--- config.mk ---
export PLATFORM = ihp-sg13g2
export DESIGN_NAME = scaler_scheduler_flat
export DESIGN_NICKNAME = d
export VERILOG_FILES = /design/src/rtl/drfm_pkg.sv /design/src/rtl/scaler_scheduler_if.sv /design/src/rtl/scaler_scheduler_scale_mult.sv /design/src/rtl/scaler_scheduler.sv /design/src/flat_wrapper.sv
export SDC_FILE = /design/constraint.sdc
export NUM_CORES = 2
export LEC_CHECK = 0
export BUFFER_PORTS_ARGS = -buffer_cell sg13g2_buf_4
export CAP_MARGIN = 20
export CORE_MARGIN = 20
export CORE_UTILIZATION = 47
export CTS_BUF_LIST = sg13g2_buf_8
export DETAILED_ROUTE_END_ITERATION = 6
export PLACE_DENSITY_LB_ADDON = 0.08
export SETUP_SLACK_MARGIN = 0.1
export SLEW_MARGIN = 20
export SYNTH_ARGS = -nofsm -noshare
export SYNTH_HDL_FRONTEND = slang
export SYNTH_SLANG_ARGS = --single-unit
export TNS_END_PERCENT = 10
--- constraint.sdc ---
create_clock -name M100CLK -period 5.85 [get_ports M100CLK]
set_clock_uncertainty 0.15 [all_clocks]
set_input_delay 0.2925 -clock M100CLK [delete_from_list [all_inputs] [get_ports M100CLK]]
set_output_delay 0.2925 -clock M100CLK [all_outputs]
set_load 0.02 [all_outputs]
--- src/rtl/drfm_pkg.sv ---
// rtl/drfm_pkg.sv - shared widths, reset gain and scheduler state encoding
package drfm_pkg;

    localparam int DATA_W    = 32;
    localparam int GAIN_W    = 16;
    localparam int FRAC_BITS = 16;
    localparam int CNT_W     = 16;
    localparam logic [GAIN_W-1:0] GAIN_RESET = 16'h8000;

    typedef enum logic [2:0] {
        IDLE,
        MUL_I,
        MUL_Q,
        MUL_SUM,
        STORE
    } state_t;

endpackage

--- src/rtl/scaler_scheduler_if.sv ---
// rtl/scaler_scheduler_if.sv - sample, gain-control and result bundle for the scaler
interface scaler_scheduler_if #(
    parameter int DATA_W = drfm_pkg::DATA_W,
    parameter int GAIN_W = drfm_pkg::GAIN_W,
    parameter int CNT_W  = drfm_pkg::CNT_W
);
    logic              in_valid;
    logic              in_ready;
    logic [DATA_W-1:0] i_in;
    logic [DATA_W-1:0] q_in;
    logic [DATA_W-1:0] sum_in;
    logic              gain_wr;
    logic [GAIN_W-1:0] gain_in;
    logic              gain_pending;
    logic [GAIN_W-1:0] active_gain;
    logic              out_valid;
    logic [DATA_W-1:0] i_scaled;
    logic [DATA_W-1:0] q_scaled;
    logic [DATA_W-1:0] sum_scaled;
    logic [CNT_W-1:0]  drop_count;

    modport master (
        output in_valid, i_in, q_in, sum_in, gain_wr, gain_in,
        input  in_ready, gain_pending, active_gain, out_valid,
               i_scaled, q_scaled, sum_scaled, drop_count
    );

    modport slave (
        input  in_valid, i_in, q_in, sum_in, gain_wr, gain_in,
        output in_ready, gain_pending, active_gain, out_valid,
               i_scaled, q_scaled, sum_scaled, drop_count
    );
endinterface

--- src/rtl/scaler_scheduler_scale_mult.sv ---
// rtl/scaler_scheduler_scale_mult.sv - registered unsigned multiplier shared by all channels
module scale_mult #(
    parameter int A_W = drfm_pkg::DATA_W,
    parameter int B_W = drfm_pkg::GAIN_W
) (
    input  logic               clk,
    input  logic               clear,
    input  logic               en,
    input  logic [A_W-1:0]     a,
    input  logic [B_W-1:0]     b,
    output logic [A_W+B_W-1:0] p
);
    always_ff @(posedge clk) begin
        if (clear) begin
            p <= '0;
        end else if (en) begin
            p <= {{B_W{1'b0}}, a} * {{A_W{1'b0}}, b};
        end
    end
endmodule

--- src/rtl/scaler_scheduler.sv ---
// rtl/scaler_scheduler.sv - time-multiplexed gain scaling of I/Q/SUM sample triplets
module scaler_scheduler #(
    parameter int                DATA_W     = drfm_pkg::DATA_W,
    parameter int                GAIN_W     = drfm_pkg::GAIN_W,
    parameter logic [GAIN_W-1:0] GAIN_RESET = drfm_pkg::GAIN_RESET,
    parameter int                CNT_W      = drfm_pkg::CNT_W
) (
    input  logic                M100CLK,
    input  logic                reset,
    scaler_scheduler_if.slave   bus
);
    import drfm_pkg::*;

    localparam int PROD_W = DATA_W + GAIN_W;

    state_t            state, state_next;
    logic [DATA_W-1:0] i_hold, q_hold, sum_hold;
    logic [DATA_W-1:0] i_res, q_res;
    logic [GAIN_W-1:0] op_gain, pend_gain, active_gain;
    logic              gain_pending;
    logic [DATA_W-1:0] i_scaled, q_scaled, sum_scaled;
    logic              out_valid;
    logic [CNT_W-1:0]  drop_count;
    logic [DATA_W-1:0] mult_a;
    logic              mult_en;
    logic [PROD_W-1:0] mult_p;
    logic [DATA_W-1:0] mult_frac;
    logic              idle;
    logic              accept;

    assign idle      = (state == IDLE);
    assign accept    = idle && bus.in_valid;
    assign mult_frac = DATA_W'(mult_p >> FRAC_BITS);

    scale_mult #(
        .A_W (DATA_W),
        .B_W (GAIN_W)
    ) u_mult (
        .clk   (M100CLK),
        .clear (reset),
        .en    (mult_en),
        .a     (mult_a),
        .b     (op_gain),
        .p     (mult_p)
    );

    always_ff @(posedge M100CLK) begin
        if (reset) begin
            state <= IDLE;
        end else begin
            state <= state_next;
        end
    end

    always_comb begin
        state_next = state;
        mult_a     = '0;
        mult_en    = 1'b0;
        case (state)
            IDLE:    if (bus.in_valid) state_next = MUL_I;
            MUL_I:   begin mult_a = i_hold;   mult_en = 1'b1; state_next = MUL_Q;   end
            MUL_Q:   begin mult_a = q_hold;   mult_en = 1'b1; state_next = MUL_SUM; end
            MUL_SUM: begin mult_a = sum_hold; mult_en = 1'b1; state_next = STORE;   end
            STORE:   state_next = IDLE;
            default: state_next = IDLE;
        endcase
    end

    always_ff @(posedge M100CLK) begin
        if (reset) begin
            i_hold       <= '0;
            q_hold       <= '0;
            sum_hold     <= '0;
            i_res        <= '0;
            q_res        <= '0;
            op_gain      <= GAIN_RESET;
            pend_gain    <= GAIN_RESET;
            active_gain  <= GAIN_RESET;
            gain_pending <= 1'b0;
            i_scaled     <= '0;
            q_scaled     <= '0;
            sum_scaled   <= '0;
            out_valid    <= 1'b0;
            drop_count   <= '0;
        end else begin
            out_valid <= (state == STORE);

            if (accept) begin
                i_hold   <= bus.i_in;
                q_hold   <= bus.q_in;
                sum_hold <= bus.sum_in;
                // A gain promoted on this same edge must already govern this triplet.
                op_gain  <= gain_pending ? pend_gain : active_gain;
            end

            if (idle && gain_pending) begin
                active_gain  <= pend_gain;
                gain_pending <= 1'b0;
            end
            // A fresh write overrides the clear above so it is never lost.
            if (bus.gain_wr) begin
                pend_gain    <= bus.gain_in;
                gain_pending <= 1'b1;
            end

            if (state == MUL_Q) begin
                i_res <= mult_frac;
            end
            if (state == MUL_SUM) begin
                q_res <= mult_frac;
            end
            if (state == STORE) begin
                i_scaled   <= i_res;
                q_scaled   <= q_res;
                sum_scaled <= mult_frac;
            end

            if (bus.in_valid && !idle && (drop_count != {CNT_W{1'b1}})) begin
                drop_count <= drop_count + CNT_W'(1);
            end
        end
    end

    assign bus.in_ready     = idle;
    assign bus.gain_pending = gain_pending;
    assign bus.active_gain  = active_gain;
    assign bus.out_valid    = out_valid;
    assign bus.i_scaled     = i_scaled;
    assign bus.q_scaled     = q_scaled;
    assign bus.sum_scaled   = sum_scaled;
    assign bus.drop_count   = drop_count;
endmodule

--- src/flat_wrapper.sv ---
// flat-port wrapper written by rule: the top's interface ports become plain ports
module scaler_scheduler_flat import drfm_pkg::*;
#(
    parameter int                DATA_W     = drfm_pkg::DATA_W,
    parameter int                GAIN_W     = drfm_pkg::GAIN_W,
    parameter logic [GAIN_W-1:0] GAIN_RESET = drfm_pkg::GAIN_RESET,
    parameter int                CNT_W      = drfm_pkg::CNT_W
)
  (M100CLK, reset, bus_in_valid, bus_i_in, bus_q_in, bus_sum_in, bus_gain_wr, bus_gain_in, bus_in_ready, bus_gain_pending, bus_active_gain, bus_out_valid, bus_i_scaled, bus_q_scaled, bus_sum_scaled, bus_drop_count);
  scaler_scheduler_if #(.DATA_W(DATA_W), .GAIN_W(GAIN_W), .CNT_W(CNT_W)) bus_i ();
  input  logic M100CLK;
  input  logic reset;
  input wire logic [$bits(bus_i.in_valid)-1:0] bus_in_valid;
  input wire logic [$bits(bus_i.i_in)-1:0] bus_i_in;
  input wire logic [$bits(bus_i.q_in)-1:0] bus_q_in;
  input wire logic [$bits(bus_i.sum_in)-1:0] bus_sum_in;
  input wire logic [$bits(bus_i.gain_wr)-1:0] bus_gain_wr;
  input wire logic [$bits(bus_i.gain_in)-1:0] bus_gain_in;
  output wire logic [$bits(bus_i.in_ready)-1:0] bus_in_ready;
  output wire logic [$bits(bus_i.gain_pending)-1:0] bus_gain_pending;
  output wire logic [$bits(bus_i.active_gain)-1:0] bus_active_gain;
  output wire logic [$bits(bus_i.out_valid)-1:0] bus_out_valid;
  output wire logic [$bits(bus_i.i_scaled)-1:0] bus_i_scaled;
  output wire logic [$bits(bus_i.q_scaled)-1:0] bus_q_scaled;
  output wire logic [$bits(bus_i.sum_scaled)-1:0] bus_sum_scaled;
  output wire logic [$bits(bus_i.drop_count)-1:0] bus_drop_count;
  assign bus_i.in_valid = bus_in_valid;
  assign bus_i.i_in = bus_i_in;
  assign bus_i.q_in = bus_q_in;
  assign bus_i.sum_in = bus_sum_in;
  assign bus_i.gain_wr = bus_gain_wr;
  assign bus_i.gain_in = bus_gain_in;
  assign bus_in_ready = bus_i.in_ready;
  assign bus_gain_pending = bus_i.gain_pending;
  assign bus_active_gain = bus_i.active_gain;
  assign bus_out_valid = bus_i.out_valid;
  assign bus_i_scaled = bus_i.i_scaled;
  assign bus_q_scaled = bus_i.q_scaled;
  assign bus_sum_scaled = bus_i.sum_scaled;
  assign bus_drop_count = bus_i.drop_count;
  scaler_scheduler #(.DATA_W(DATA_W), .GAIN_W(GAIN_W), .GAIN_RESET(GAIN_RESET), .CNT_W(CNT_W)) u_core (.M100CLK(M100CLK), .reset(reset), .bus(bus_i));
endmodule
Word level (Yosys, flattened, before mapping)
Index checks and enable logic that the tools add are counted.

word-level totals
  register bits after elaboration = 373
  input port bits = 116
  output and inout bits = 131

cells by class
  add/sub/neg operators = 1
  multiply operators = 1
  equal/unequal tests = 6
  mux-type cells = 7
  reductions and logical operators = 8

operators with widths
  kind                     number
  $pmux W32 S3             1
  $mul A32 B16 Y48         1
  $add A16 B1 Y16 const B  1
  $mux W16                 1
  $ne A16 B16 Y1 const B   1
  $pmux W3 S4              1
  $eq A3 B2 Y1 const B     2
  $logic_and A1 B1 Y1      4
  $eq A3 B1 Y1 const B     1
  $eq A3 B3 Y1 const B     1
  $logic_not A3 Y1         1
  $mux W1                  3
  $mux W3                  1
  $reduce_or A3 Y1         1
  $ne A2 B2 Y1 const B     1
  $reduce_bool A2 Y1       1
  $logic_not A1 Y1         1

Logic depth before layout (Yosys ltp)
  depth after elaboration = 4
  mapped depth = 45
  depth with buffers taken out = 31

Hierarchy
From an unflattened synthesis, not the netlist that was laid out.

second synthesis, totals
  cells, all modules = 6039
  area total of the unflattened synthesis = 74738.4 um^2

modules (own cells, without submodules)
  module            instances  cells each  area each (um^2)  sequential area each (um^2)
  scale_mult        1          4442        47518.2           2351.5
  scaler_scheduler  1          1597        27220.2           15921.4

Worst setup path after synthesis
No wires, ideal clock.

  kind = reg-to-reg
  start point = register u_core.state[1]
  end point = register u_core.u_mult.p[45]
  setup time = 0.127 ns
  arrival = 4.470 ns
  data required time = 5.573 ns
  setup slack = 1.103 ns
  cell stages (with the launch flop) = 41
  path through = dfrbpq_1 buf_8 buf_16 mux2_1 buf_4 a22oi_1 buf_4 buf_8 or4_1 a21oi_2 xnor2_1 xor2_1 xor2_1 xnor2_1 xor2_1 xnor2_1 buf_2 xnor2_1 (+5 left out) nor2_2 a221oi_1 o21ai_1 nand2_2 a22oi_1 buf_4 o21ai_1 a221oi_1 buf_2 a22oi_1 nand3_1 buf_4 nor3_1 nor4_2 nand2_2 a221oi_1 xnor2_1 a21oi_1

between the ends
  longest elaborated chain between the ends = 3
  elaborated cells on any way between the ends = 7
  classes of those cells = 1 x mul; 3 x eq/ne; 2 x mux; 1 x reduce/logical

ends and longest elaborated chain
  item                                              RTL line                                                   source
  start, declared                                   scaler_scheduler.sv:16                                     state_t state, state_next;
  start signal, assigned                            scaler_scheduler.sv:51                                     state <= state_next;
  $eq A3 B2 Y1 or $eq A3 B1 Y1 (tied branches)      scaler_scheduler.sv:59                                     case (state)
  $pmux W32 S3 or $reduce_or A3 Y1 (tied branches)  --
  $mul A32 B16 Y48 or $mux W1 (tied branches)       scaler_scheduler_scale_mult.sv:17, scaler_scheduler.sv:59
  end signal, assigned                              scaler_scheduler_scale_mult.sv:17                          p <= {{B_W{1'b0}}, a} * {{A_W{1'b0}}, b};
  end, declared                                     scaler_scheduler_scale_mult.sv:11                          output logic [A_W+B_W-1:0] p

Parallel ways exist; a longest one is shown, timed or not.
A chain may end at the register's enable or synchronous reset.

Worst setup path in the final report
  start point = register u_core.state[0]
  end point = register u_core.u_mult.p[45]

Same word-level chain as after synthesis.

==> out/results.env <==
STATUS='completed'
ACHIEVABLE-FREQUENCY_MHz=179.1
DRIVE_ABOVE_1_SHARE=0.09104
POWER.STATIC_LEAKAGE_nW=5271
CRIT_REQUIRED_NS=5.93
GRT_PASS1_WL_UM=317300
POWER.DENSITY_mW_PER_MM2=70.77
STDCELL_COUNT=7480
MAX_FANOUT_VIOLATION_COUNT=0
NUMCTSBUFFERS=55
NNETSFINAL=7592
DOMINANT_COMBINATIONAL_CELL_FAMILY_BY_AREA_AFTER_SYNTHESIS='simple AND/OR/NAND/NOR gates'
WORSTSKEWPAIRLATENCY_NS=0.37
RSZ0062_AT_GRT='yes'
AREA.GROWTH.SYNTH_TO_FINAL_PCT=11.66
SYNTHDISTINCTLIBCELLS=43
REGAREA_SQ_MM=0.01750
MAPPEDNETLISTAREA_SQ_MM=0.07961
GRT_ANTENNA_BEFORE_REPAIR=3
POSTSYNTHAREAPERCELL_SQ_UM=12.30
FINALWORSTPATHREQUIREDPERIOD_NS=5.584
CRIT_PATH_TOP_DELAY_CELL='sg13g2_a221oi_1'
WORST_SLEW_MARGIN_REL=0.7803
ROUTABILITYCONGESTION=0.5911
DETAIL_ROUTE.WIRELENGTH_UM=215700
POST-DP-HPWL_UM=179800
AREA_FRACTION_IN_COMPOUND_GATES_AFTER_SYNTHESIS=0.1920
INITIALDRTVIOLATIONCOUNT=2899
GLOBAL_ROUTE.OVERFLOW_TOTAL=0
HOLDPATHSTAGES=3
SYNTH.MUX.AREA_FRACTION=0.02926
DIE_AREA_SQ_MM=0.2039
SLOWEST_DELAY_NS=0.35
SYNTH_LARGEST_AREA_CELL='sg13g2_dfrbpq_1'
SYNTH-XOR-AREA-SHARE=0.1318
CLOCKBUFFERDEPTH=3
AVGROUTEDWIREPERCELL_UM=28.84
FINAL.SETUP.TNS_NS=0
POST_DP_CELL_AREA_SQ_MM=0.08378
STD_CELL_ROWS=108
SETUP_VIOL=0
MULTI_INPUT_AREA_SQ_MM=0.05316
CRIT_PATH_START_KIND='flip-flop'
FLOORPLAN.DIE.HEIGHT_UM=451.6
POSTSYNTHCELLCOUNT=6473
FINAL_MIN_PERIOD_OVER_CLOCK_PERIOD=0.9546
MAX_CAP_VIOLATIONS=0
TIMING.HOLD.WS_NS=0.04654
CTS.REPORTEDPATHS.CLKPINSLEW_NS=0.03
CTS_HTREE_LEVELS=3
CP_DATA_ARRIVAL_TIME_NS=5.67
WORSTREGTOREGCELLS=40
TIGHTEST_SLEW_NS=0.5509
TOTAL_NUMBER_OF_VIAS=47030
CLOCKROOTBUFFER='sg13g2_buf_8'
HOLD_VIOL_FINAL=0
COREAREA_SQ_MM=0.1679
CRITPATHMOSTFREQUENTCELL='sg13g2_o21ai_1'
SYNTH_SEQ_AREA_SHARE=0.2197
CTS.SINKS=357
TRACK_USAGE=0.1318
TRITONCTS='done'
UTILIZATION=0.5294
BOUNDARYPINS=247
YS.WARNINGS.COUNT=1
REMAINING_ANTENNA_VIOLATION_COUNT=0
YOSYS.AREA_SHARE.SIMPLE=0.3100
TIMING_MAX_TRANSITION_VIOLATIONS_FINAL=0
TIMING.SETUP.CRITICAL_PATH_CLASS='reg2reg'
YOSYS_MOST_USED_DFF='sg13g2_dfrbpq_1'
SYNTH_SEQ_CELLS=357
PIN_COUNT_OF_THE_BIGGEST_NET_ENTERING_GLOBAL_ROUTING=9
START_UTIL=0.4741
VIAS_PER_CELL=6.287
DIE_X_EXTENT_UM=451.6
TOTAL_OF_BUFFERS_PLACED_ON_INPUT_AND_OUTPUT_PORTS=246
SYNTH.AREA.TOP_CELLS='sg13g2_dfrbpq_1 22%, sg13g2_nand2_1 10%, sg13g2_xnor2_1 9.7%'
CRIT_FANOUT=8
DRT-PASS1-ITER-COUNT=5
TYPE_OF_THE_MOST_CRITICAL_HOLD_PATH='in2reg'
NUM_TAP_CELLS=0
ENDPOINT_KIND='flip-flop'
IRDROPWORSTVDD_mV=4.480
POST-PLACE-CELLS=7162
GRT_PASS1_VIAS=45690
FINAL_DESIGN_AREA_NO_FILL_SQ_MM=0.08890
ANTENNA-DIODE-COUNT=0
FILLERINSTANCES=10240
NETLIST.AREA_LEADER.SHARE=0.2197
REMAINING_DRC_ERRORS=0
report_power, final:
| part | switching (mW) | internal [mW] |
|---|---|---|
| clock | 0.632 | 0.744 |
| combinational | 0.854 | 0.540 |
| sequential | 0.0905 | 3.43 |
flip-flops by register name (all words and copies together) (netlist names):
signal and flops:
u_core.sum_hold 32, u_core.bus.drop_count 16, u_core.bus.active_gain 16, u_core.bus.out_valid 1
u_core.bus.gain_pending 1, u_core.bus.i_scaled 32, u_core.i_res 32, u_core.u_mult.p 32
u_core.op_gain 16, u_core.i_hold 32, u_core.pend_gain 16, u_core.q_hold 32
u_core.state 3, u_core.bus.q_scaled 32, u_core.q_res 32, u_core.bus.sum_scaled 32
kinds of logic (layout without fill, tap and decap cells):
group / after synthesis / in the layout
xor+xnor: 723 / 723
simple gates: 2885 / 2885
compound gates: 1497 / 1497
flops: 357 / 357
mux: 128 / 128
other cells: 1 / 357
buf+inv: 882 / 1533
layout make-up:
cell class	instances	area share
Multi-Input combinational cell	5233	0.5980
Clock inverter	2	0.0001837
Timing Repair Buffer	1389	0.1549
Clock buffer	59	0.01565
Inverter	83	0.005245
Sequential cell	357	0.1969
Tie cell	357	0.02914
metal layers:
layer   routed length (um)  global-route usage
Metal2               96160              0.2850
Metal3              105300              0.2382
Metal4               13790            0.007883
Metal5                 473          0.00003326
metrics by stage:
stage / power [mW] / setup WS [ns]
after floorplan: 4.484 / 1.103
after global placement: 4.797 / -0.05233
after detailed placement: 4.811 / -0.08935
after CTS: 6.225 / 0.05827
after global routing: 6.523 / -0.1901
final: 6.292 / 0.2655
what timing repair did:
item	CTS	global route
setup buffers	13	130
hold buffers	112	2
endpoints found under the hold margin	108	2
endpoints found under the setup margin	6	13
gates resized for setup	7	162
pin swaps	10	143
path summary, 6_finish.rpt:
path	startpoint	to	slack (ns)
max reg2reg	u_core.state[0]	u_core.u_mult.p[45]	0.27
min reg2reg	u_core.pend_gain[11]	u_core.bus.active_gain[11]	0.13
max	u_core.state[0]	u_core.u_mult.p[45]	0.27
min	bus_i_in[4]	u_core.i_hold[4]	0.05
Yosys cell counts (10+ instances only):
cell type	n
sg13g2_buf_1	449
sg13g2_nor2_2	17
sg13g2_nor4_1	29
sg13g2_and2_1	166
sg13g2_or4_1	35
sg13g2_o21ai_1	389
sg13g2_a21o_1	152
sg13g2_or2_1	93
sg13g2_nor3_1	110
sg13g2_nand2_1	1141
sg13g2_inv_1	81
sg13g2_a21oi_1	620
sg13g2_buf_2	132
sg13g2_dfrbpq_1	357
sg13g2_nand3b_1	23
sg13g2_buf_4	120
sg13g2_and3_1	57
sg13g2_nor2b_1	98
sg13g2_and4_1	21
sg13g2_mux2_1	124
sg13g2_nand4_1	131
sg13g2_nor2b_2	10
sg13g2_nor2_1	458
sg13g2_xnor2_1	531
sg13g2_buf_8	82
sg13g2_nand2b_1	163
sg13g2_buf_16	16
sg13g2_nand3_1	223
sg13g2_xor2_1	192
sg13g2_a21oi_2	12
sg13g2_a22oi_1	185
sg13g2_or3_1	82
sg13g2_a221oi_1	137
placed cells by master (no fill, tap or decap), types with 31 or more instances in the layout:
master	synthesis	routed
sg13g2_nand2b_1	163	158
sg13g2_a21oi_2	12	31
sg13g2_nand3_1	223	223
sg13g2_buf_1	449	813
sg13g2_o21ai_1	389	389
sg13g2_dlygate4sd3_1	0	114
sg13g2_nand2_1	1141	1137
sg13g2_mux2_1	124	116
sg13g2_and3_1	57	57
sg13g2_nor2_1	458	445
sg13g2_a21oi_1	620	601
sg13g2_or4_1	35	35
sg13g2_xnor2_1	531	531
sg13g2_a221oi_1	137	137
sg13g2_buf_4	120	275
sg13g2_nor3_1	110	106
sg13g2_inv_1	81	82
sg13g2_buf_2	132	165
sg13g2_and2_1	166	164
sg13g2_buf_8	82	81
sg13g2_nor2b_1	98	88
sg13g2_dfrbpq_1	357	349
sg13g2_or3_1	82	81
sg13g2_xor2_1	192	192
sg13g2_nand4_1	131	131
sg13g2_a22oi_1	185	185
sg13g2_tiehi	1	357
sg13g2_a21o_1	152	150
sg13g2_or2_1	93	93
worst max-delay path: cells and delay by family, from the launching register on:
kind / cells / cell delay [ns]
AOI/OAI and AO/OA: 15 / 1.83
and+or+nand+nor: 13 / 1.71
muxes: 1 / 0.13
buffers and inverters: 9 / 1.06
DFF: 1 / 0.22
xor gates and xnor gates: 2 / 0.38
No activity file was read; power rests on OpenSTA's default activity.
